The PDK used here is ASAP7 with modified .lib files: the timing, capacitance and power values were changed, while the .lef, .gds and wire RC files are unchanged. All results below are for the modified .lib, and differ from what the original PDK gives.

### src/rtl/traffic_time_pkg.sv
// Shared constants for the traffic phase BCD timer: FSM encoding, digit limits
// and the preset clamp helper.
package traffic_time_pkg;

   localparam int BCD_W = 4;

   localparam logic [1:0] ST_IDLE  = 2'd0;
   localparam logic [1:0] ST_RUN   = 2'd1;
   localparam logic [1:0] ST_PAUSE = 2'd2;
   localparam logic [1:0] ST_DONE  = 2'd3;

   localparam logic [BCD_W-1:0] SEC_TENS_MAX = 4'd5;
   localparam logic [BCD_W-1:0] ONES_MAX     = 4'd9;

   // Saturate an out-of-range preset digit to the largest legal value.
   function automatic logic [BCD_W-1:0] clamp_digit(input logic [BCD_W-1:0] i_d,
                                                    input logic [BCD_W-1:0] i_lim);
      clamp_digit = (i_d > i_lim) ? i_lim : i_d;
   endfunction

endpackage

### src/rtl/bcd_digit_down.sv
// One BCD digit of a down-counter: wraps 0 -> max and borrows from the next
// digit up when decremented at zero.
module bcd_digit_down
   import traffic_time_pkg::*;
(
   input  logic [BCD_W-1:0] i_digit,
   input  logic [BCD_W-1:0] i_max,
   input  logic             i_dec,
   output logic [BCD_W-1:0] o_next,
   output logic             o_borrow
);

   logic w_zero;

   assign w_zero = (i_digit == 4'd0);

   // Decrement with wrap to the digit's maximum on underflow.
   always_comb begin
      o_next   = i_digit;
      o_borrow = 1'b0;
      if (i_dec) begin
         o_borrow = w_zero;
         o_next   = w_zero ? i_max : (i_digit - 4'd1);
      end else begin
         o_next   = i_digit;
         o_borrow = 1'b0;
      end
   end

endmodule

### src/rtl/bcd_countdown_timer.sv
// BCD MM:SS phase countdown timer with load/start/pause control and a done pulse.
// Optional build macro TRAFFIC_AUTO_RELOAD_EN reloads the shadow preset at 00:00.
module bcd_countdown_timer
   import traffic_time_pkg::*;
#(
   parameter logic [BCD_W-1:0] MIN_TENS_MAX = 4'd5
)(
   input  logic             i_clk,
   input  logic             i_rst,
   input  logic             i_tick_1s,
   input  logic             i_load,
   input  logic             i_start,
   input  logic             i_pause,
   input  logic [BCD_W-1:0] i_preset_m10,
   input  logic [BCD_W-1:0] i_preset_m1,
   input  logic [BCD_W-1:0] i_preset_s10,
   input  logic [BCD_W-1:0] i_preset_s1,
   output logic [BCD_W-1:0] o_min_10,
   output logic [BCD_W-1:0] o_min1,
   output logic [BCD_W-1:0] o_sec_10,
   output logic [BCD_W-1:0] o_sec1,
   output logic             o_busy,
   output logic             o_done
);

   logic [1:0]       r_state;
   logic [BCD_W-1:0] r_m10, r_m1, r_s10, r_s1;
   logic             r_busy, r_done;

   logic [1:0]       w_nxt_state;
   logic [BCD_W-1:0] w_nxt_m10, w_nxt_m1, w_nxt_s10, w_nxt_s1;
   logic             w_nxt_busy, w_nxt_done;

   logic [BCD_W-1:0] w_ld_m10, w_ld_m1, w_ld_s10, w_ld_s1;
   logic [BCD_W-1:0] w_dec_m10, w_dec_m1, w_dec_s10, w_dec_s1;
   logic             w_s1_borrow, w_s10_borrow, w_m1_borrow, w_m10_borrow;
   logic             w_cnt_zero, w_cnt_one;

   assign w_ld_m10 = clamp_digit(i_preset_m10, MIN_TENS_MAX);
   assign w_ld_m1  = clamp_digit(i_preset_m1,  ONES_MAX);
   assign w_ld_s10 = clamp_digit(i_preset_s10, SEC_TENS_MAX);
   assign w_ld_s1  = clamp_digit(i_preset_s1,  ONES_MAX);

   assign w_cnt_zero = ({r_m10, r_m1, r_s10, r_s1} == 16'h0000);
   assign w_cnt_one  = ({r_m10, r_m1, r_s10, r_s1} == 16'h0001);

   bcd_digit_down u_s1 (
      .i_digit (r_s1),  .i_max (ONES_MAX),     .i_dec (1'b1),
      .o_next  (w_dec_s1),  .o_borrow (w_s1_borrow)
   );
   bcd_digit_down u_s10 (
      .i_digit (r_s10), .i_max (SEC_TENS_MAX), .i_dec (w_s1_borrow),
      .o_next  (w_dec_s10), .o_borrow (w_s10_borrow)
   );
   bcd_digit_down u_m1 (
      .i_digit (r_m1),  .i_max (ONES_MAX),     .i_dec (w_s10_borrow),
      .o_next  (w_dec_m1),  .o_borrow (w_m1_borrow)
   );
   bcd_digit_down u_m10 (
      .i_digit (r_m10), .i_max (MIN_TENS_MAX), .i_dec (w_m1_borrow),
      .o_next  (w_dec_m10), .o_borrow (w_m10_borrow)
   );

`ifdef TRAFFIC_AUTO_RELOAD_EN
   logic [BCD_W-1:0] r_sh_m10, r_sh_m1, r_sh_s10, r_sh_s1;
   logic             w_sh_zero;

   assign w_sh_zero = ({r_sh_m10, r_sh_m1, r_sh_s10, r_sh_s1} == 16'h0000);

   // Shadow copy of the last clamped preset, used for automatic reload.
   always_ff @(posedge i_clk or negedge i_rst) begin
      if (!i_rst) begin
         r_sh_m10 <= 4'd0;
         r_sh_m1  <= 4'd0;
         r_sh_s10 <= 4'd0;
         r_sh_s1  <= 4'd0;
      end else if (i_load) begin
         r_sh_m10 <= w_ld_m10;
         r_sh_m1  <= w_ld_m1;
         r_sh_s10 <= w_ld_s10;
         r_sh_s1  <= w_ld_s1;
      end else begin
         r_sh_m10 <= r_sh_m10;
         r_sh_m1  <= r_sh_m1;
         r_sh_s10 <= r_sh_s10;
         r_sh_s1  <= r_sh_s1;
      end
   end
`endif

   // Next-state logic: load beats start, start beats tick.
   always_comb begin
      w_nxt_state = r_state;
      w_nxt_m10   = r_m10;
      w_nxt_m1    = r_m1;
      w_nxt_s10   = r_s10;
      w_nxt_s1    = r_s1;
      w_nxt_done  = 1'b0;
      if (i_load) begin
         w_nxt_state = ST_IDLE;
         w_nxt_m10   = w_ld_m10;
         w_nxt_m1    = w_ld_m1;
         w_nxt_s10   = w_ld_s10;
         w_nxt_s1    = w_ld_s1;
      end else if (i_start) begin
         if ((r_state == ST_IDLE) || (r_state == ST_DONE)) begin
            if (w_cnt_zero) begin
               w_nxt_state = ST_DONE;
               w_nxt_done  = 1'b1;
            end else begin
               w_nxt_state = ST_RUN;
            end
         end else begin
            w_nxt_state = r_state;
         end
      end else begin
         case (r_state)
            ST_RUN: begin
               if (i_pause) begin
                  w_nxt_state = ST_PAUSE;
               end else if (i_tick_1s) begin
                  if (w_m10_borrow) begin
                     // Already at 00:00 while running: park safely without wrapping.
                     w_nxt_state = ST_DONE;
                  end else if (w_cnt_one) begin
                     w_nxt_done = 1'b1;
`ifdef TRAFFIC_AUTO_RELOAD_EN
                     if (w_sh_zero) begin
                        w_nxt_state = ST_DONE;
                        w_nxt_m10   = 4'd0;
                        w_nxt_m1    = 4'd0;
                        w_nxt_s10   = 4'd0;
                        w_nxt_s1    = 4'd0;
                     end else begin
                        w_nxt_state = ST_RUN;
                        w_nxt_m10   = r_sh_m10;
                        w_nxt_m1    = r_sh_m1;
                        w_nxt_s10   = r_sh_s10;
                        w_nxt_s1    = r_sh_s1;
                     end
`else
                     w_nxt_state = ST_DONE;
                     w_nxt_m10   = w_dec_m10;
                     w_nxt_m1    = w_dec_m1;
                     w_nxt_s10   = w_dec_s10;
                     w_nxt_s1    = w_dec_s1;
`endif
                  end else begin
                     w_nxt_m10 = w_dec_m10;
                     w_nxt_m1  = w_dec_m1;
                     w_nxt_s10 = w_dec_s10;
                     w_nxt_s1  = w_dec_s1;
                  end
               end else begin
                  w_nxt_state = ST_RUN;
               end
            end
            ST_PAUSE: begin
               if (!i_pause) begin
                  w_nxt_state = ST_RUN;
               end else begin
                  w_nxt_state = ST_PAUSE;
               end
            end
            ST_IDLE:  w_nxt_state = ST_IDLE;
            ST_DONE:  w_nxt_state = ST_DONE;
            default:  w_nxt_state = ST_IDLE;
         endcase
      end
   end

   assign w_nxt_busy = (w_nxt_state == ST_RUN) || (w_nxt_state == ST_PAUSE);

   // State, digit and output registers.
   always_ff @(posedge i_clk or negedge i_rst) begin
      if (!i_rst) begin
         r_state <= ST_IDLE;
         r_m10   <= 4'd0;
         r_m1    <= 4'd0;
         r_s10   <= 4'd0;
         r_s1    <= 4'd0;
         r_busy  <= 1'b0;
         r_done  <= 1'b0;
      end else begin
         r_state <= w_nxt_state;
         r_m10   <= w_nxt_m10;
         r_m1    <= w_nxt_m1;
         r_s10   <= w_nxt_s10;
         r_s1    <= w_nxt_s1;
         r_busy  <= w_nxt_busy;
         r_done  <= w_nxt_done;
      end
   end

   assign o_min_10 = r_m10;
   assign o_min1   = r_m1;
   assign o_sec_10 = r_s10;
   assign o_sec1   = r_s1;
   assign o_busy   = r_busy;
   assign o_done   = r_done;

endmodule
### config.mk
export PLATFORM = asap7
export DESIGN_NAME = bcd_countdown_timer
export DESIGN_NICKNAME = d
export VERILOG_FILES = /design/src/rtl/traffic_time_pkg.sv /design/src/rtl/bcd_digit_down.sv /design/src/rtl/bcd_countdown_timer.sv
export SDC_FILE = /design/constraint.sdc
export NUM_CORES = 1
export LEC_CHECK = 0
export BC_NLDM_LIB_FILES = /design/modified/asap7sc7p5t_AO_RVT_FF_nldm_211120.lib /design/modified/asap7sc7p5t_INVBUF_RVT_FF_nldm_220122.lib /design/modified/asap7sc7p5t_OA_RVT_FF_nldm_211120.lib /design/modified/asap7sc7p5t_SIMPLE_RVT_FF_nldm_211120.lib /design/modified/asap7sc7p5t_SEQ_RVT_FF_nldm_220123.lib
export BUFFER_PORTS_ARGS = -buffer_cell BUFx2_ASAP7_75t_R
export CORE_ASPECT_RATIO = 0.75
export CORE_UTILIZATION = 49
export CORNER = BC
export DETAILED_ROUTE_END_ITERATION = 12
export GPL_TIMING_DRIVEN = 0
export PLACE_DENSITY_LB_ADDON = 0.12
export SLEW_MARGIN = 40
export SYNTH_ARGS = -nofsm -noshare
export SYNTH_HDL_FRONTEND = slang
export SYNTH_SLANG_ARGS = --single-unit
### constraint.sdc
# times in ps, capacitances in fF
create_clock -name i_clk -period 150 [get_ports i_clk]
set_input_delay 15 -clock i_clk [delete_from_list [all_inputs] [get_ports i_clk]]
set_output_delay 15 -clock i_clk [all_outputs]
set_load 1 [all_outputs]
### asap7_excerpts/config.mk
# Excerpt of asap7/config.mk
# A value set with ?= is a default, which the design's own settings replace.
export DONT_USE_CELLS          = *x1p*_ASAP7* *xp*_ASAP7*
export DONT_USE_CELLS          += SDF* ICG*
export MIN_ROUTING_LAYER       ?= M2
export MIN_CLK_ROUTING_LAYER   ?= M4
export MAX_ROUTING_LAYER       ?= M7
### asap7_excerpts/tech.lef
# Excerpt of asap7/lef/asap7_tech_1x_201209.lef
LAYER M1
  TYPE ROUTING ;
  DIRECTION VERTICAL ;
  PITCH 0.036 ;
  WIDTH 0.018 ;
END M1
LAYER M2
  TYPE ROUTING ;
  DIRECTION HORIZONTAL ;
  WIDTH 0.018 ;
  PITCH 0.045 0.036 ;
END M2
LAYER M3
  TYPE ROUTING ;
  DIRECTION VERTICAL ;
  PITCH 0.036 ;
  WIDTH 0.018 ;
END M3
LAYER M4
  TYPE ROUTING ;
  DIRECTION HORIZONTAL ;
  PITCH 0.048 ;
  WIDTH 0.024 ;
END M4
LAYER M5
  TYPE ROUTING ;
  DIRECTION VERTICAL ;
  PITCH 0.048 ;
  WIDTH 0.024 ;
END M5
LAYER M6
  TYPE ROUTING ;
  DIRECTION HORIZONTAL ;
  PITCH 0.064 ;
  WIDTH 0.032 ;
END M6
LAYER M7
  TYPE ROUTING ;
  DIRECTION VERTICAL ;
  PITCH 0.064 ;
  WIDTH 0.032 ;
  TYPE ROUTING ;
  DIRECTION VERTICAL ;
END M7
# Excerpt of asap7/lef/asap7sc7p5t_28_R_1x_220121a.lef
SITE asap7sc7p5t
  CLASS CORE ;
  SIZE 0.054 BY 0.270 ;
END asap7sc7p5t
### asap7_excerpts/setRC.tcl
# Excerpt of asap7/setRC.tcl
# Resistance in kohm and capacitance in fF, per um of wire. Final timing uses extracted values instead.
set_layer_rc -layer M2 -resistance 4.62311E-02 -capacitance 1.84542E-01
set_layer_rc -layer M3 -resistance 3.63251E-02 -capacitance 1.53955E-01
set_layer_rc -layer M4 -resistance 2.03083E-02 -capacitance 1.89434E-01
set_layer_rc -layer M5 -resistance 1.93005E-02 -capacitance 1.71593E-01
set_layer_rc -layer M6 -resistance 1.18619E-02 -capacitance 1.76146E-01
set_layer_rc -layer M7 -resistance 1.25311E-02 -capacitance 1.47030E-01
set_wire_rc -signal -resistance 3.23151E-02 -capacitance 1.73323E-01
set_wire_rc -clock -resistance 5.13971E-02 -capacitance 1.44549E-01
### asap7_excerpts/modified/cells.lib
/* modified .lib: these are not the original PDK's values */
/* An excerpt, not the whole library; the values are the modified ones that the flow read. Cells:
   for some kinds of gate, the type with the most total area after synthesis of the first run. It
   also covers part of the worst setup path after synthesis of the first run. Some of that path's
   arcs have their delay table, with only the index points near the path's slews and loads. Where
   several tables fit an arc's edges, the slowest sets its delay; tables that set no delay on this
   path are left out. The other tables are samples, cut to their first index points. All files have
   the units and conditions of the first. Other cells, attributes and tables are omitted. */
/* /design/modified/asap7sc7p5t_AO_RVT_FF_nldm_211120.lib (modified) */
library (asap7sc7p5t_AO_RVT_FF_nldm_211120) {
  delay_model : table_lookup;
  capacitive_load_unit (1,ff);
  leakage_power_unit : "1pW";
  time_unit : "1ps";
  voltage_unit : "1V";
  nom_voltage : 0.77;
  lu_table_template (delay_template_7x7_x1) {
    variable_1 : input_net_transition;
    variable_2 : total_output_net_capacitance;
  }
  cell (AO21x1_ASAP7_75t_R) {
    area : 0.08748;
    leakage_power () {
      value : 82.0151;
    }
    pin (Y) {
      direction : output;
      function : "(A1 * A2) + (B)";
    }
    pin (A1) {
      direction : input;
      capacitance : 0.589008;
    }
    pin (A2) {
      direction : input;
      capacitance : 0.602464;
    }
    pin (B) {
      direction : input;
      capacitance : 0.60274;
    }
  }
  cell (AO21x2_ASAP7_75t_R) {
    area : 0.10206;
    pin (Y) {
      direction : output;
      function : "(A1 * A2) + (B)";
      timing () {
        related_pin : "A2";
        timing_sense : positive_unate;
        timing_type : combinational;
        cell_rise (delay_template_7x7_x1) {
          index_1 ("5, 10, 20");
          index_2 ("1.44, 2.88, 5.76");
          values ( \
            "14.9195, 17.4279, 21.7387", \
            "16.4099, 18.8787, 23.2138", \
            "18.9861, 21.4811, 25.7964" \
          );
        }
      }
    }
    pin (A1) {
      direction : input;
      capacitance : 0.588653;
    }
    pin (A2) {
      direction : input;
      capacitance : 0.60378;
    }
    pin (B) {
      direction : input;
      capacitance : 0.60402;
    }
  }
}
/* /design/modified/asap7sc7p5t_INVBUF_RVT_FF_nldm_220122.lib (modified) */
library (asap7sc7p5t_INVBUF_RVT_FF_nldm_211120) {
  lu_table_template (delay_template_7x7_x1) {
    variable_1 : input_net_transition;
    variable_2 : total_output_net_capacitance;
  }
  power_lut_template (power_template_7x7_x1) {
    variable_1 : input_transition_time;
    variable_2 : total_output_net_capacitance;
  }
  cell (BUFx2_ASAP7_75t_R) {
    area : 0.0729;
    leakage_power () {
      value : 92.1973;
    }
    pin (Y) {
      direction : output;
      function : "A";
      timing () {
        related_pin : "A";
        timing_sense : positive_unate;
        timing_type : combinational;
        cell_rise (delay_template_7x7_x1) {
          index_1 ("5, 10");
          index_2 ("1.44, 2.88");
          values ( \
            "12.3197, 14.54", \
            "13.8, 16.0146" \
          );
        }
      }
    }
    pin (A) {
      direction : input;
      capacitance : 0.698221;
    }
  }
  cell (INVx1_ASAP7_75t_R) {
    area : 0.04374;
    leakage_power () {
      value : 28.0499;
    }
    pin (Y) {
      direction : output;
      function : "!A";
      timing () {
        related_pin : "A";
        timing_sense : negative_unate;
        timing_type : combinational;
        cell_rise (delay_template_7x7_x1) {
          index_1 ("5, 10, 20");
          index_2 ("0.72, 1.44");
          values ( \
            "6.17767, 8.52665", \
            "7.93568, 10.5269", \
            "10.4236, 13.8655" \
          );
        }
      }
      internal_power () {
        related_pin : "A";
        rise_power (power_template_7x7_x1) {
          index_1 ("5, 10");
          index_2 ("0.72, 1.44");
          values ( \
            "0.168603, 0.173646", \
            "0.162336, 0.165371" \
          );
        }
      }
    }
    pin (A) {
      direction : input;
      capacitance : 0.799948;
    }
  }
}
/* /design/modified/asap7sc7p5t_OA_RVT_FF_nldm_211120.lib (modified) */
library (asap7sc7p5t_OA_RVT_FF_nldm_211120) {
  lu_table_template (delay_template_7x7_x1) {
    variable_1 : input_net_transition;
    variable_2 : total_output_net_capacitance;
  }
  power_lut_template (power_template_7x7_x1) {
    variable_1 : input_transition_time;
    variable_2 : total_output_net_capacitance;
  }
  cell (OA21x2_ASAP7_75t_R) {
    area : 0.10206;
    leakage_power () {
      value : 88.7947;
    }
    pin (Y) {
      direction : output;
      function : "(A1 * B) + (A2 * B)";
      timing () {
        related_pin : "A1";
        timing_sense : positive_unate;
        timing_type : combinational;
        cell_rise (delay_template_7x7_x1) {
          index_1 ("5, 10");
          index_2 ("1.44, 2.88");
          values ( \
            "18.1471, 21.0833", \
            "19.8428, 22.7797" \
          );
        }
      }
      internal_power () {
        related_pin : "B";
        when : "(!A1 * A2)";
        rise_power (power_template_7x7_x1) {
          index_1 ("5, 10, 20");
          index_2 ("1.44, 2.88");
          values ( \
            "0.15477, 0.161932", \
            "0.150564, 0.157251", \
            "0.147174, 0.151959" \
          );
        }
      }
    }
    pin (A1) {
      direction : input;
      capacitance : 0.630724;
    }
    pin (A2) {
      direction : input;
      capacitance : 0.66146;
    }
    pin (B) {
      direction : input;
      capacitance : 0.649047;
    }
  }
}
/* /design/modified/asap7sc7p5t_SIMPLE_RVT_FF_nldm_211120.lib (modified) */
library (asap7sc7p5t_SIMPLE_RVT_FF_nldm_250407) {
  lu_table_template (delay_template_7x7) {
    variable_1 : input_net_transition;
    variable_2 : total_output_net_capacitance;
  }
  cell (AND2x2_ASAP7_75t_R) {
    area : 0.08748;
    cell_leakage_power : 109.667;
    leakage_power () {
      value : 109.667;
    }
    pin (Y) {
      direction : output;
      function : "(A * B)";
    }
    pin (A) {
      direction : input;
      capacitance : 0.72953;
    }
    pin (B) {
      direction : input;
      capacitance : 0.744344;
    }
  }
  cell (AND4x1_ASAP7_75t_R) {
    area : 0.10206;
    pin (Y) {
      direction : output;
      function : "(A * B * C * D)";
      timing () {
        related_pin : "A";
        timing_sense : positive_unate;
        timing_type : combinational;
        cell_rise (delay_template_7x7) {
          index_1 ("10, 20, 40, 80");
          index_2 ("2.88, 5.76");
          values ( \
            "22.8839, 29.7725", \
            "24.986, 31.8814", \
            "28.2479, 35.2579", \
            "32.6808, 39.6821" \
          );
        }
      }
    }
    pin (A) {
      direction : input;
      capacitance : 0.848291;
    }
    pin (B) {
      direction : input;
      capacitance : 0.791878;
    }
    pin (C) {
      direction : input;
      capacitance : 0.789623;
    }
    pin (D) {
      direction : input;
      capacitance : 0.812772;
    }
  }
  cell (MAJx2_ASAP7_75t_R) {
    area : 0.13122;
    cell_leakage_power : 195.927;
    leakage_power () {
      value : 195.927;
    }
    pin (Y) {
      direction : output;
      function : "(A * B) + (A * C) + (B * C)";
      timing () {
        related_pin : "A";
        timing_sense : positive_unate;
        timing_type : combinational;
        cell_rise (delay_template_7x7) {
          index_1 ("5, 10, 20");
          index_2 ("1.44, 2.88, 5.76");
          values ( \
            "17.4156, 20.1101, 24.7194", \
            "18.9292, 21.6195, 26.2177", \
            "21.9234, 24.6057, 29.1931" \
          );
        }
      }
    }
    pin (A) {
      direction : input;
      capacitance : 0.66669;
    }
    pin (B) {
      direction : input;
      capacitance : 1.26321;
    }
    pin (C) {
      direction : input;
      capacitance : 1.08783;
    }
  }
  cell (NAND2x1_ASAP7_75t_R) {
    area : 0.08748;
    cell_leakage_power : 62.7996;
    leakage_power () {
      value : 62.7996;
    }
    pin (Y) {
      direction : output;
      function : "(!A) + (!B)";
      timing () {
        related_pin : "A";
        timing_sense : negative_unate;
        timing_type : combinational;
        cell_rise (delay_template_7x7) {
          index_1 ("5, 10");
          index_2 ("0.72, 1.44, 2.88");
          values ( \
            "8.84063, 11.1232, 15.5602", \
            "10.7091, 13.0053, 17.4726" \
          );
        }
      }
    }
    pin (A) {
      direction : input;
      capacitance : 1.31636;
    }
    pin (B) {
      direction : input;
      capacitance : 1.31827;
    }
  }
  cell (NOR2x1_ASAP7_75t_R) {
    area : 0.08748;
    cell_leakage_power : 67.4332;
    leakage_power () {
      value : 67.4332;
    }
    pin (Y) {
      direction : output;
      function : "(!A * !B)";
      timing () {
        related_pin : "A";
        timing_sense : negative_unate;
        timing_type : combinational;
        cell_rise (delay_template_7x7) {
          index_1 ("5, 10, 20");
          index_2 ("0.72, 1.44, 2.88");
          values ( \
            "6.0407, 7.72253, 11.012", \
            "7.12574, 8.86125, 12.1671", \
            "8.52362, 10.5928, 14.2662" \
          );
        }
      }
    }
    pin (A) {
      direction : input;
      capacitance : 1.34001;
    }
    pin (B) {
      direction : input;
      capacitance : 1.35815;
    }
  }
  cell (OR3x1_ASAP7_75t_R) {
    area : 0.08748;
    cell_leakage_power : 72.0786;
    leakage_power () {
      value : 72.0786;
    }
    pin (Y) {
      direction : output;
      function : "(A) + (B) + (C)";
    }
    pin (A) {
      direction : input;
      capacitance : 0.92171;
    }
    pin (B) {
      direction : input;
      capacitance : 0.864594;
    }
    pin (C) {
      direction : input;
      capacitance : 0.911238;
    }
  }
  cell (OR5x1_ASAP7_75t_R) {
    area : 0.11664;
    pin (Y) {
      direction : output;
      function : "(A) + (B) + (C) + (D) + (E)";
      timing () {
        related_pin : "D";
        timing_sense : positive_unate;
        timing_type : combinational;
        cell_rise (delay_template_7x7) {
          index_1 ("10, 20, 40, 80");
          index_2 ("1.44, 2.88, 5.76");
          values ( \
            "14.5569, 17.8496, 24.0715", \
            "16.9338, 20.2181, 26.4226", \
            "20.472, 23.7544, 29.9824", \
            "25.079, 28.4042, 34.6249" \
          );
        }
      }
    }
    pin (A) {
      direction : input;
      capacitance : 0.799949;
    }
    pin (B) {
      direction : input;
      capacitance : 0.736694;
    }
    pin (C) {
      direction : input;
      capacitance : 0.733868;
    }
    pin (D) {
      direction : input;
      capacitance : 0.734441;
    }
    pin (E) {
      direction : input;
      capacitance : 0.791925;
    }
  }
  cell (TIEHIx1_ASAP7_75t_R) {
    area : 0.04374;
    cell_leakage_power : 1.03782;
    leakage_power () {
      value : 1.03782;
    }
    pin (H) {
      direction : output;
      function : "1";
    }
  }
  cell (XNOR2x1_ASAP7_75t_R) {
    area : 0.17496;
    pin (Y) {
      direction : output;
      function : "(A * B) + (!A * !B)";
      timing () {
        related_pin : "B";
        timing_sense : positive_unate;
        timing_type : combinational;
        when : "A";
        cell_rise (delay_template_7x7) {
          index_1 ("10, 20, 40");
          index_2 ("0.72, 1.44");
          values ( \
            "14.4851, 15.8546", \
            "16.121, 17.5051", \
            "18.5437, 19.9542" \
          );
        }
      }
    }
    pin (A) {
      direction : input;
      capacitance : 1.78209;
    }
    pin (B) {
      direction : input;
      capacitance : 1.80119;
    }
  }
  cell (XNOR2x2_ASAP7_75t_R) {
    area : 0.16038;
    cell_leakage_power : 226.917;
    leakage_power () {
      value : 226.917;
    }
    pin (Y) {
      direction : output;
      function : "(A * B) + (!A * !B)";
    }
    pin (A) {
      direction : input;
      capacitance : 1.14717;
    }
    pin (B) {
      direction : input;
      capacitance : 1.0752;
    }
  }
}
/* /design/modified/asap7sc7p5t_SEQ_RVT_FF_nldm_220123.lib (modified) */
library (asap7sc7p5t_SEQ_RVT_FF_nldm_220123) {
  lu_table_template (delay_template_7x7) {
    variable_1 : input_net_transition;
    variable_2 : total_output_net_capacitance;
  }
  power_lut_template (passive_power_template_7x1) {
    variable_1 : input_transition_time;
  }
  cell (DFFASRHQNx1_ASAP7_75t_R) {
    area : 0.37908;
    leakage_power () {
      value : 198.298;
    }
    pin (QN) {
      direction : output;
      function : "IQN";
      timing () {
        related_pin : "CLK";
        timing_sense : non_unate;
        timing_type : rising_edge;
        cell_rise (delay_template_7x7) {
          index_1 ("5, 10, 20");
          index_2 ("2.88, 5.76");
          values ( \
            "34.266, 41.4277", \
            "35.3967, 42.557", \
            "37.4004, 44.5629" \
          );
        }
      }
    }
    pin (CLK) {
      direction : input;
      capacitance : 0.558499;
      internal_power () {
        when : "(!D * !RESETN * !SETN * !QN)";
        rise_power (passive_power_template_7x1) {
          index_1 ("5, 10, 20");
          values ( \
            "0.197355, 0.194499, 0.191733" \
          );
        }
      }
    }
    pin (D) {
      direction : input;
      capacitance : 0.692006;
    }
    pin (RESETN) {
      direction : input;
      capacitance : 0.891229;
    }
    pin (SETN) {
      direction : input;
      capacitance : 1.29255;
    }
    ff (IQN,IQNN) {
      clear : "!SETN";
      clocked_on : "CLK";
      next_state : "!D";
      preset : "!RESETN";
    }
  }
}
The following results are with the modified .lib, not the original.
### Yosys cells after proc, flatten, opt, wreduce, memory -nomap -nowiden

Index checks and enable logic that the tools add are counted.

* reductions and logical operators: 17
* muxes and demuxes: 57
* order comparisons: 4
* bitwise gates (word level): 0
* multipliers: 0
* div/mod/pow operators: 0
* equal/unequal tests: 9
* shift-type cells: 0
* add/subtract/negate cells: 4

Operators with widths (count)
* two-way mux 4 bit: 35
* two-way mux 2 bit: 9
* AND reduction 6 bit: 3
* equality test 16 x 1 -> 1 bit (second input constant): 1
* logical NOT 16 bit: 1
* logical NOT 4 bit: 4
* subtractor 4 x 1 -> 4 bit (second input constant): 4
* two-way mux 1 bit: 12
* nonzero test 2 bit: 5
* > comparator 4 x 3 -> 1 bit (second input constant): 2
* > comparator 4 bit (second input constant): 2
* case mux 2 bit (4 select lines): 1
* equality test 2 bit (second input constant): 3
* inequality test 2 bit (second input constant): 3
* AND reduction 5 bit: 1
* equality test 2 x 1 -> 1 bit (second input constant): 2
* logical NOT 2 bit: 1
* logical OR 1 bit: 2

* memory bits (writable): 0
* memory bits (read-only): 0
* latch bits: 0
* input bits: 22
* memories: 0
* word-level logic and storage cells: 98
* bits in registers: 20
* output and inout bits: 18

### Logic depth before layout (Yosys ltp)

Gate-level depths: netlist of the first run.

* depth in word-level cells: 12
* gate-level depth with buffers: 7
* gate-level depth less buffers: 5

### Hierarchy

From an unflattened synthesis of the first run, not the netlist that was laid out.

* cell total of the unflattened synthesis: 227
* area, all modules: 25.996 um^2

Modules (own cells, without submodules)
* bcd_countdown_timer: cells an instance 143, area each 18.473 um^2, times used 1, seq. area each 7.582 um^2
* bcd_digit_down: cells an instance 21, area each 1.881 um^2, times used 4, seq. area each 0.000 um^2

### Worst setup path after synthesis of the first run

Ideal clock, no wire load.

* kind: register to register
* start point: reg r_m10[1] (netlist: o_min_10[1])
* end point: reg r_s1[3] (netlist: o_sec1[3])
* data required time: 139.2 ps
* period minus slack after synthesis: 167.5 ps
* arrival time: 156.6 ps
* buffers on the path: 0
* path slack: -17.5 ps
* library setup time: 10.8 ps
* cell stages (with the launch flop): 6
* path through: DFFASRHQNx1 AND4x1 AND5x1 OR5x1 XNOR2x1 AO21x2

* longest elaborated chain between the ends: 4

RTL lines
* from (decl): RTL line bcd_countdown_timer.sv:27 `logic [BCD_W-1:0] r_m10, r_m1, r_s10, r_s1;`
* from (signal assigned): RTL line bcd_countdown_timer.sv:186 `r_m10 <= w_nxt_m10;`
* logical NOT 4 bit: RTL line bcd_digit_down.sv:15 `assign w_zero = (i_digit == 4'd0);`
* two-way mux 1 bit: RTL line bcd_digit_down.sv:21 `if (i_dec) begin`
* inequality test 2 bit (no line)
* AND reduction 5 bit (no line)
* to (signal assigned): RTL line bcd_countdown_timer.sv:189 `r_s1 <= w_nxt_s1;`
* to (decl): RTL line bcd_countdown_timer.sv:27

No other way between the ends.
A chain may end at the register's enable or synchronous reset.

### Final worst setup path of the first run

* start point: reg r_state[1]
* end point: reg r_s1[2] (netlist: o_sec1[2])

* longest elaborated chain between the ends: 3

RTL lines
* from (decl): RTL line bcd_countdown_timer.sv:26 `logic [1:0] r_state;`
* from (signal assigned): RTL line bcd_countdown_timer.sv:185 `r_state <= w_nxt_state;`
* equality test 2 x 1 -> 1 bit: RTL line bcd_countdown_timer.sv:117 `case (r_state)`
* nonzero test 2 bit (no line)
* AND reduction 5 bit (no line)

No other way between the ends.

### The excerpt's cells in the synthesized netlist of the first run

Instances and area
* DFFASRHQNx1: count 20, area of all instances 7.582 um^2
* OA21x2: count 13, area of all instances 1.327 um^2
* INVx1: count 24, area of all instances 1.050 um^2
* AO21x1: count 11, area of all instances 0.962 um^2
* AND2x2: count 9, area of all instances 0.787 um^2
* NOR2x1: count 6, area of all instances 0.525 um^2
* OR3x1: count 6, area of all instances 0.525 um^2
* XNOR2x2: count 3, area of all instances 0.481 um^2
* NAND2x1: count 5, area of all instances 0.437 um^2
* AND4x1: count 4, area of all instances 0.408 um^2
* BUFx2: count 5, area of all instances 0.364 um^2
* OR5x1: count 2, area of all instances 0.233 um^2
* AO21x2: count 2, area of all instances 0.204 um^2
* XNOR2x1: count 1, area of all instances 0.175 um^2
* MAJx2: count 1, area of all instances 0.131 um^2
* TIEHIx1: count 1, area of all instances 0.044 um^2
* types not in the excerpt (18): count 46, area of all instances 5.934 um^2
* total: count 159, area of all instances 21.170 um^2

### Slew, load and delay along the worst setup path after synthesis of the first run

Ideal clock, no wire load.

* kind: register to register
* clock arrival at the launching flip-flop: 0.0 ps

Arc by arc
* DFFASRHQNx1: arc CLK to QN, edge in and out rise to rise, input transition 0.0 ps, output load 5.76 fF, cell delay 40.3 ps, arrival at the output 40.3 ps
* AND4x1: arc A to Y, edge in and out rise to rise, input transition 32.4 ps, output load 5.06 fF, cell delay 32.3 ps, arrival at the output 72.6 ps
* AND5x1: arc B to Y, edge in and out rise to rise, input transition 29.3 ps, output load 3.48 fF, cell delay 31.9 ps, arrival at the output 104.4 ps
* OR5x1: arc D to Y, edge in and out rise to rise, input transition 23.2 ps, output load 2.89 fF, cell delay 20.8 ps, arrival at the output 125.2 ps
* XNOR2x1: arc B to Y, edge in and out rise to rise, input transition 16.4 ps, output load 0.60 fF, cell delay 15.3 ps, arrival at the output 140.5 ps
* AO21x2: arc A2 to Y, edge in and out rise to rise, input transition 13.8 ps, output load 0.69 fF, cell delay 16.1 ps, arrival at the output 156.6 ps

* arrival time: 156.6 ps
* data required time: 139.2 ps
* path slack: -17.5 ps

The following results are with the modified .lib, not the original.
==> impl_metrics.env, run 1 <==
export IMPL_fin_crit_sh_pct=108
export IMPL_synth_avg_cell_area_um2=0.133
export IMPL_yosysWarnings=1
export IMPL_cts_root_buffer="BUFx2"
export IMPL_final_cell_mix="BUFx2, BUFx3, INVx1"
export IMPL_vias=1853
export IMPL_finalNonFillerCells=286
export IMPL_grt_max_degree=21
export IMPL_n_antenna_cell=0
export IMPL_port_buffers=37
export IMPL_ant_nets=0
export IMPL_avgRoutedWirePerCell_um=1.73
export IMPL_crit_arrival_ps=189
export IMPL_final_nets=269
export IMPL_die_area_um2=73.8
export IMPL_place_inst=255
export IMPL_p_leak_nw=16.3
export IMPL_layout_commonest_cell="BUFx2"
export IMPL_clkTransAtPathRegs_ps=28
export IMPL_fp_row_count=20
export IMPL_crit_path_start="r_state[1]"
export IMPL_end_kind="register"
export IMPL_power_w=0.000421
export IMPL_totalWireLength_um=494
export IMPL_synth_area_um2=21.2
export IMPL_cp_num_buf_inv=1
export IMPL_r2r_start="r_state[1]"
export IMPL_slew_violations=0
export IMPL_clock_skew_ps=3.36
export IMPL_drive_above_1_share_pct=49.6
export IMPL_relSlewSlack_pct=77.8
export IMPL_ir_drop_mv=4.87
export IMPL_async_flop_share_pct=100
export IMPL_viasPerCell=6.48
export IMPL_max_stage_delay_ps=39
export IMPL_crit_chain="INVx1 -> OR5x1 -> OR5x1 -> OAI21x1 -> AO21x1"
export IMPL_start_kind="register"
export IMPL_hold_path_depth=3
export IMPL_syn_inst=159
export IMPL_clk_latency_ps=36
export IMPL_core_area_um2=40.8
export IMPL_syn_to_final_growth_pct=37.3
export IMPL_worst_r2r_cell_count=5
export IMPL_numCtsBuffers=3
export IMPL_worstPathMaxFanout=4
export IMPL_final_hold_violation_count=1
export IMPL_die_h_um=7.69
export IMPL_regToRegEndpoint="o_sec1[2]"
export IMPL_synth_ff_type="DFFASRHQNx1"
export IMPL_first_pass_iters=3
export IMPL_violations="negative hold slack, negative setup slack"
export IMPL_clock_sinks=20
export IMPL_pin_count=40
export IMPL_rsz0062_at_grt="yes"
export IMPL_power_per_cell_area_mw_per_mm2=14500
export IMPL_cts_tree="built"
export IMPL_regToRegSetupSlack_ps=-12
export IMPL_crit_required_ps=177
export IMPL_holdCritStartpoint="i_start"
export IMPL_maxCapViolCount=0
export IMPL_route_m4_wl_um=58
export IMPL_max_slew_worst_pin_slew_ps=71.0
export IMPL_initial_core_util_pct=51.9
export IMPL_wl_m3_um=225
export IMPL_htree_levels=1
export IMPL_outcome="finished, violations left"
export IMPL_grt_use_total_pct=8.42
export IMPL_slowest_stage="DFFASRHQNx1"
export IMPL_drt_initial_drc_count=12
export IMPL_synth_seq_cells=20
export IMPL_die_x_um=9.59
export IMPL_gp_congestion=0.529
export IMPL_clockBufferDepth=2
export IMPL_drc=0
export IMPL_final_min_clock_period_ps=162
export IMPL_grt_ovfl_total=0
export IMPL_grt_pass1_vias=1773
export IMPL_fillers=209
export IMPL_grt_pass1_wl_um=787
export IMPL_setup_violations=12
export IMPL_synth_seq_area_share_pct=35.8
export IMPL_crit_type="register to register"
export IMPL_fin_ws_ps=-12.3
export IMPL_critical_path_top_delay_family="simple AND/OR/NAND/NOR gates"
export IMPL_holdWs_ps=-0.657
export IMPL_yosysUniqueCellTypes=34
export IMPL_fmax_ghz=6.16
export IMPL_hold_path_class="input pin to register"
export IMPL_dpl_cell_area_um2=26.1
export IMPL_design_area_um2=29.1
export IMPL_hold_end="r_state[1]"
export IMPL_hpwl_um=346
export IMPL_wl_m2_um=194
export IMPL_worst_path_most_repeated_cell="OR5x1"
Yosys cell counts (4+ instances only):
library cell,n,area (um2)
AND2x2,9,0.787
AND3x1,4,0.350
AND4x1,4,0.408
AND4x2,5,0.583
AND5x1,4,0.467
AO21x1,11,0.962
BUFx2,5,0.365
DFFASRHQNx1,20,7.58
INVx1,24,1.05
NAND2x1,5,0.437
NOR2x1,6,0.525
OA21x2,13,1.33
OAI21x1,5,0.583
OR3x1,6,0.525
layout make-up:
cell class | instances | area [um2] | area share [%]
Tap cell | 40 | 1.17 | 4.01
Timing Repair Buffer | 66 | 5.23 | 18.0
Sequential cell | 20 | 7.58 | 26.1
Clock buffer | 4 | 0.394 | 1.35
Tie cell | 20 | 0.875 | 3.01
Inverter | 26 | 1.17 | 4.01
Multi-Input combinational cell | 105 | 12.2 | 42.0
Buffer | 5 | 0.437 | 1.50
worst max path at each step:
stage	to	cells after the start
floorplan	o_min1[0]	5
global placement	o_min1[0]	5
detailed placement	o_min1[0]	5
CTS	o_sec1[3]	6
global route	o_sec1[2]	5
finish	o_sec1[2]	5
tightest hold or removal path, stage by stage:
cell      delay, ps
BUFx6f           11
AOI211x1         10
NOR2x1           10
layer usage:
metal	up-vias	share of wire, %	track usage (%)
M7	-	0	0
M6	0	0	0
M5	0	3.2	2.14
M4	20	12	3.42
M3	134	46	16.0
M2	982	39	19.8
M1	717	-	-
cells by family after synthesis:
group | count (synthesis) | synth area share [%]
buffers and inverters | 33 | 8.61
other | 1 | 0.207
AO/OA/AOI/OAI | 46 | 24.4
XOR/XNOR | 4 | 3.10
flip-flops | 20 | 35.8
AND/OR/NAND/NOR | 54 | 27.2
adder cells (fa/ha/maj) | 1 | 0.620
registers in the layout, summed over array words and instances (netlist names):
signal    cells
o_done        1
o_sec1        4
o_sec_10      4
o_min1        4
r_state       2
o_min_10      4
o_busy        1
per-stage QoR:
| step | worst slack, ps | TNS [ps] | util, % |
|---|---|---|---|
| final | -12.3 | -81.6 | 71.2 |
| after global routing | -15.4 | -120 | 71.2 |
| after CTS | -10.7 | -86.3 | 70.7 |
| after detailed placement | -24.0 | -224 | 64.0 |
| after global placement | -22.4 | -207 | 64.0 |
| after floorplan | -16.3 | -115 | - |
timing repair:
item                       CTS  global route
setup buffers               25             2
pin swaps                    5             6
resized for setup            3             1
hold endpoints to repair    21             0
setup endpoints to repair   16            17
hold buffers                 2             0
where the power goes:
group | switching (W) | internal (W)
Combinational | 0.000112 | 0.0000793
Clock | 0.0000724 | 0.0000384
Sequential | 0.0000162 | 0.000102
No activity file was read; power rests on OpenSTA's default activity.
==> run 2, diff against run 1 <==
==> constraint.sdc (replaced) <==
# times in ps, capacitances in fF
create_clock -name i_clk -period 150 [get_ports i_clk]
set_input_delay 7.5 -clock i_clk [delete_from_list [all_inputs] [get_ports i_clk]]
set_output_delay 7.5 -clock i_clk [all_outputs]
set_load 1 [all_outputs]
The following results are with the modified .lib, not the original.
==> run 2 against run 1 <==
Compared with the run above:
- the flow finishes with violations (negative setup slack)
- sequential cell count unchanged
- register-to-register slack is essentially flat
- via count grew 2.5%
- clock skew decreased by 0.44 ps
- largest power group unchanged
- critical endpoint unchanged
- global-route usage grew 0.12 points
- total power up 1.2%
- clock-buffer cell count unchanged
- worst setup slack better by 0.36 ps
==> impl_metrics.env, run 2 (synthesis gave the netlist of run 1 again) <==
export IMPL_hpwl_um=346
export IMPL_fmax_ghz=6.18
export IMPL_cts_root_buffer="BUFx2"
export IMPL_final_min_clock_period_ps=162
export IMPL_gp_congestion=0.529
export IMPL_cts_tree="built"
export IMPL_start_kind="register"
export IMPL_final_cell_mix="BUFx2, BUFx3, INVx1"
export IMPL_final_nets=281
export IMPL_first_pass_iters=3
export IMPL_worst_r2r_cell_count=5
export IMPL_p_leak_nw=16.8
export IMPL_power_per_cell_area_mw_per_mm2=14200
export IMPL_design_area_um2=29.9
export IMPL_wl_m2_um=201
export IMPL_n_antenna_cell=0
export IMPL_regToRegSetupSlack_ps=-12
export IMPL_power_w=0.000426
export IMPL_grt_use_total_pct=8.54
export IMPL_grt_ovfl_total=0
export IMPL_max_slew_worst_pin_slew_ps=72.2
export IMPL_die_area_um2=73.8
export IMPL_fin_crit_sh_pct=108
export IMPL_hold_path_class="input pin to register"
export IMPL_setup_violations=12
export IMPL_totalWireLength_um=501
export IMPL_final_hold_violation_count=0
export IMPL_die_x_um=9.59
export IMPL_crit_arrival_ps=189
export IMPL_drt_initial_drc_count=21
export IMPL_ir_drop_mv=4.89
export IMPL_clock_sinks=20
export IMPL_crit_type="register to register"
export IMPL_maxCapViolCount=0
export IMPL_finalNonFillerCells=298
export IMPL_regToRegEndpoint="o_sec1[2]"
export IMPL_place_inst=255
export IMPL_core_area_um2=40.8
export IMPL_route_m4_wl_um=53
export IMPL_syn_to_final_growth_pct=41.3
export IMPL_viasPerCell=6.38
export IMPL_dpl_cell_area_um2=26.1
export IMPL_end_kind="register"
export IMPL_r2r_start="r_state[1]"
export IMPL_pin_count=40
export IMPL_slew_violations=0
export IMPL_grt_max_degree=21
export IMPL_rsz0062_at_grt="yes"
export IMPL_worstPathMaxFanout=4
export IMPL_grt_pass1_vias=1812
export IMPL_numCtsBuffers=3
export IMPL_wl_m3_um=233
export IMPL_crit_path_start="r_state[1]"
export IMPL_fp_row_count=20
export IMPL_htree_levels=1
export IMPL_outcome="finished, violations left"
export IMPL_layout_commonest_cell="BUFx2"
export IMPL_clkTransAtPathRegs_ps=28
export IMPL_clock_skew_ps=2.92
export IMPL_port_buffers=37
export IMPL_critPathCapture="o_sec1[2]"
export IMPL_drive_above_1_share_pct=51.9
export IMPL_avgRoutedWirePerCell_um=1.68
export IMPL_crit_required_ps=177
export IMPL_relSlewSlack_pct=77.4
export IMPL_grt_pass1_wl_um=800
export IMPL_die_h_um=7.69
export IMPL_vias=1900
export IMPL_drc=0
export IMPL_clk_latency_ps=35
export IMPL_initial_core_util_pct=51.9
export IMPL_violations="negative setup slack"
export IMPL_clockBufferDepth=2
export IMPL_postLayoutCoreUtil_pct=73.3
export IMPL_fin_ws_ps=-11.9
export IMPL_fin_tns_setup_ps=-79.1
export IMPL_ant_nets=0
[run 2: changes by cell type in the layout (fill, tap and decap cells not counted)]
cell	before	now
BUFx3	26	27
BUFx4f	1	0
BUFx2	46	58
[run 2: critical path, stage by stage (launching register included)]
cell and delay, ps:
DFFASRHQNx1 39, INVx1 19, OR5x1 33, OR5x1 34, OAI21x1 12, AO21x1 15
[run 2: cell type report]
type                    count  area, um2
clock buffers               4      0.394
tie cells                  20      0.875
multi-input cells         105       12.2
well taps                  40       1.17
plain buffers               5      0.437
flip-flops and latches     20       7.58
inverters                  26       1.17
fillers                   204       10.9
repair buffers             78       6.08
[run 2: routing by layer]
metal | global-route usage [%] | part of all wire, %
M7 | 0 | 0
M6 | 0 | 0
M5 | 2.14 | 2.2
M4 | 3.37 | 11
M3 | 16.4 | 47
M2 | 19.9 | 40
[run 2: stage by stage]
| stage | setup slack (ps) | hold slack, ps |
|---|---|---|
| after floorplan | -16.3 | -5.01 |
| after global placement | -22.4 | 23.8 |
| after detailed placement | -24.0 | 24.5 |
| after CTS | -10.7 | 0.0368 |
| after global routing | -15.4 | 1.88 |
| final | -11.9 | 2.30 |
[run 2: worst min path at each step]
stage	start	endpoint	slack [ps]	cells past startpoint
after floorplan	i_rst	o_busy	-5	0
after global placement	i_rst	o_sec_10[0]	24	1
after detailed placement	i_rst	o_sec_10[0]	24	1
after CTS	i_preset_s1[0]	o_sec1[0]	0.04	3
after global routing	i_preset_s10[2]	o_sec_10[2]	2	4
final	i_preset_s10[2]	o_sec_10[2]	2	4
[run 2: power breakdown]
part,total (W),switching (W),internal (W)
registers,0.000118,0.0000162,0.000102
logic,0.000197,0.000114,0.0000824
clock network,0.000111,0.0000725,0.0000384
[run 2: repair_timing]
item                                   CTS  global route
setup buffers                           25             2
hold buffers                            11             3
setup endpoints to repair               16            16
endpoints found under the hold margin   29             2
pin swaps                                5             6
gates resized for setup                  2             1
==> run 3, diff against run 2 <==
--- a/config.mk
+++ b/config.mk
@@ -5,11 +5,13 @@
 export SDC_FILE = /design/constraint.sdc
 export NUM_CORES = 1
 export LEC_CHECK = 0
+export ABC_AREA = 1
 export BC_NLDM_LIB_FILES = /design/modified/asap7sc7p5t_AO_RVT_FF_nldm_211120.lib /design/modified/asap7sc7p5t_INVBUF_RVT_FF_nldm_220122.lib /design/modified/asap7sc7p5t_OA_RVT_FF_nldm_211120.lib /design/modified/asap7sc7p5t_SIMPLE_RVT_FF_nldm_211120.lib /design/modified/asap7sc7p5t_SEQ_RVT_FF_nldm_220123.lib
 export BUFFER_PORTS_ARGS = -buffer_cell BUFx2_ASAP7_75t_R
 export CORE_ASPECT_RATIO = 0.75
 export CORE_UTILIZATION = 49
 export CORNER = BC
+export CTS_CLUSTER_DIAMETER = 5
 export DETAILED_ROUTE_END_ITERATION = 12
 export GPL_TIMING_DRIVEN = 0
 export PLACE_DENSITY_LB_ADDON = 0.12
The following results are with the modified .lib, not the original.
==> run 3 against run 2 <==
Compared with the run above:
- the run still ends with negative setup slack unresolved
- sequential power up 19%
- clock-buffer cell count down 1
- cell area down 4.0%
- first-iteration DRC count down 62%
- via count down 6.3%
- register-to-register slack worse by 6 ps
- critical path type unchanged
- largest cell class unchanged
- highest routed layer unchanged
==> impl_metrics.env, run 3 <==
export IMPL_synthTopCellsByCount="INVx1, DFFASRHQNx1, NOR2x1, AND2x2, AO21x1"
export IMPL_design_area_um2=28.7
export IMPL_avgRoutedWirePerCell_um=1.51
export IMPL_fin_crit_sh_pct=112
export IMPL_final_hold_violation_count=0
export IMPL_grt_pass1_vias=1704
export IMPL_ant_nets=0
export IMPL_relSlewSlack_pct=77.9
export IMPL_first_pass_iters=3
export IMPL_core_area_um2=40.2
export IMPL_fillers=239
export IMPL_yosysTopAreaCell="DFFASRHQNx1"
export IMPL_rsz0062_at_grt="yes"
export IMPL_dp_slack_ps=-30.9
export IMPL_maxCapViolCount=0
export IMPL_cts_tree="built"
export IMPL_drt_initial_drc_count=8
export IMPL_slew_violations=0
export IMPL_syn_to_final_growth_pct=38.0
export IMPL_route_m4_wl_um=51
export IMPL_htree_levels=1
export IMPL_fin_tns_setup_ps=-228
export IMPL_ys_top_cells_by_area="DFFASRHQNx1, NOR2x1, INVx1"
export IMPL_wl_m3_um=220
export IMPL_pin_count=40
export IMPL_power_per_cell_area_mw_per_mm2=19000
export IMPL_outcome="finished, violations left"
export IMPL_worst_r2r_cell_count=9
export IMPL_power_w=0.000545
export IMPL_synth_top_area_share_pct=36.4
export IMPL_postLayoutCoreUtil_pct=71.4
export IMPL_final_cell_mix="BUFx2, INVx1, BUFx3"
export IMPL_fp_row_count=20
export IMPL_end_kind="register"
export IMPL_yosysMostFrequentCell="INVx1"
export IMPL_violations="negative setup slack"
export IMPL_drive_above_1_share_pct=45.5
export IMPL_clkTransAtPathRegs_ps=26
export IMPL_initial_core_util_pct=51.7
export IMPL_synth_avg_cell_area_um2=0.126
export IMPL_start_kind="register"
export IMPL_dpl_cell_area_um2=25.7
export IMPL_yosysWarnings=1
export IMPL_syn_inst=165
export IMPL_fin_ws_ps=-18.0
export IMPL_die_x_um=9.52
export IMPL_grt_ovfl_total=0
export IMPL_n_antenna_cell=0
export IMPL_totalWireLength_um=445
export IMPL_final_min_clock_period_ps=168
export IMPL_numCtsBuffers=3
export IMPL_p_leak_nw=16.9
export IMPL_grt_max_degree=21
export IMPL_ir_drop_mv=5.24
export IMPL_hpwl_um=324
export IMPL_yosysUniqueCellTypes=28
export IMPL_worstPathMaxFanout=8
export IMPL_crit_arrival_ps=193
export IMPL_wl_m2_um=152
export IMPL_synth_area_um2=20.8
export IMPL_grt_pass1_wl_um=726
export IMPL_port_buffers=39
export IMPL_hold_path_depth=4
export IMPL_synth_seq_cells=20
export IMPL_synth_ff_type="DFFASRHQNx1"
export IMPL_clock_sinks=20
export IMPL_clk_latency_ps=35
export IMPL_synth_seq_area_share_pct=36.4
export IMPL_drc=0
export IMPL_setup_violations=18
export IMPL_crit_required_ps=175
export IMPL_max_slew_worst_pin_slew_ps=70.9
export IMPL_grt_use_total_pct=7.83
export IMPL_gp_congestion=0.557
export IMPL_vias=1781
export IMPL_viasPerCell=6.04
export IMPL_fmax_ghz=5.95
export IMPL_hold_path_class="input pin to register"
export IMPL_final_nets=279
export IMPL_clock_skew_ps=2.80
export IMPL_die_h_um=7.64
export IMPL_die_area_um2=72.8
export IMPL_async_flop_share_pct=100
export IMPL_cts_root_buffer="BUFx2"
export IMPL_layout_commonest_cell="BUFx2"
export IMPL_crit_type="register to register"
export IMPL_clockBufferDepth=2
[run 3: cell count changes after synthesis, sizes merged, moves of 5 or more]
| cell | previous run | this run |
|---|---|---|
| NAND2 | 5 | 11 |
| INV | 26 | 33 |
| AOI21 | 2 | 10 |
| OA21 | 13 | 8 |
| BUF | 7 | 2 |
| NOR2 | 6 | 20 |
| AND4 | 9 | 2 |
| AND2 | 9 | 20 |
[run 3: cell families (layout without fill, tap and decap cells)]
family,count (synthesis),count (layout),share of synthesized area [%]
and+or+nand+nor,62,62,29.9
AOI/OAI and AO/OA,46,46,24.9
buffers and inverters,35,106,7.78
DFF,20,20,36.4
other,1,20,0.210
xor gates and xnor gates,1,1,0.771
[run 3: final timing paths]
path | end | start | slack (ps)
max in group asynchronous | o_min1[1] | i_rst | 127
hold reg to reg | o_sec_10[3] | o_sec_10[3] | 40
hold / removal | o_sec1[0] | i_preset_s1[0] | 0.8
setup reg to reg | o_min_10[2] | o_sec1[1] | -18
setup / recovery | o_min_10[2] | o_sec1[1] | -18
min in group asynchronous | o_sec_10[0] | i_rst | 7
[run 3: stage by stage]
| step | hold slack [ps] | instances |
|---|---|---|
| global route | 0.124 | 295 |
| CTS | 0.351 | 290 |
| global placement | 23.8 | 263 |
| floorplan | -5.01 | 184 |
| detailed placement | 24.4 | 263 |
| finish | 0.822 | 295 |
[run 3: power by group]
part / leakage (nW) / switching [W] / total [W] / internal [W]
Sequential: 2.37 / 0.0000247 / 0.000141 / 0.000117
Clock: 0.138 / 0.0000669 / 0.0000853 / 0.0000184
Combinational: 14.4 / 0.000181 / 0.000318 / 0.000137
[run 3: metal layers]
| metal | share of wire, % | GRT usage, % | up-vias |
|---|---|---|---|
| M1 | - | - | 703 |
| M4 | 11 | 3.03 | 27 |
| M5 | 4.7 | 3.05 | 0 |
| M6 | 0 | 0 | 0 |
| M3 | 49 | 15.8 | 113 |
| M2 | 34 | 16.5 | 938 |
| M7 | 0 | 0 | - |
[run 3: final cells by class]
type,count,area [um2],area share [%]
Sequential cell,20,7.58,26.4
Tie cell,20,0.875,3.05
Multi-Input combinational cell,109,11.7,40.8
Timing Repair Buffer,68,5.51,19.2
Buffer,2,0.146,0.508
Clock buffer,3,0.219,0.761
Tap cell,40,1.17,4.06
Inverter,33,1.52,5.28
[run 3: timing repair]
action                                  4_1_cts  5_1_grt
gates resized for setup                       5        2
setup buffers                                21        5
pin swaps                                    11       10
hold buffers                                  3        0
endpoints found under the setup margin       18       18
cloned                                        0        0
hold endpoints to repair                     21        0
[run 3: critical path, cell delays in order (launching register included)]
cell and delay [ps]:
DFFASRHQNx1 41, AND2x4 15, AND2x4 13, NAND2x2 12, NOR2x1 8, AND2x2 15
NOR2x2 11, NOR2x2 17, BUFx3 17, AOI21x1 8
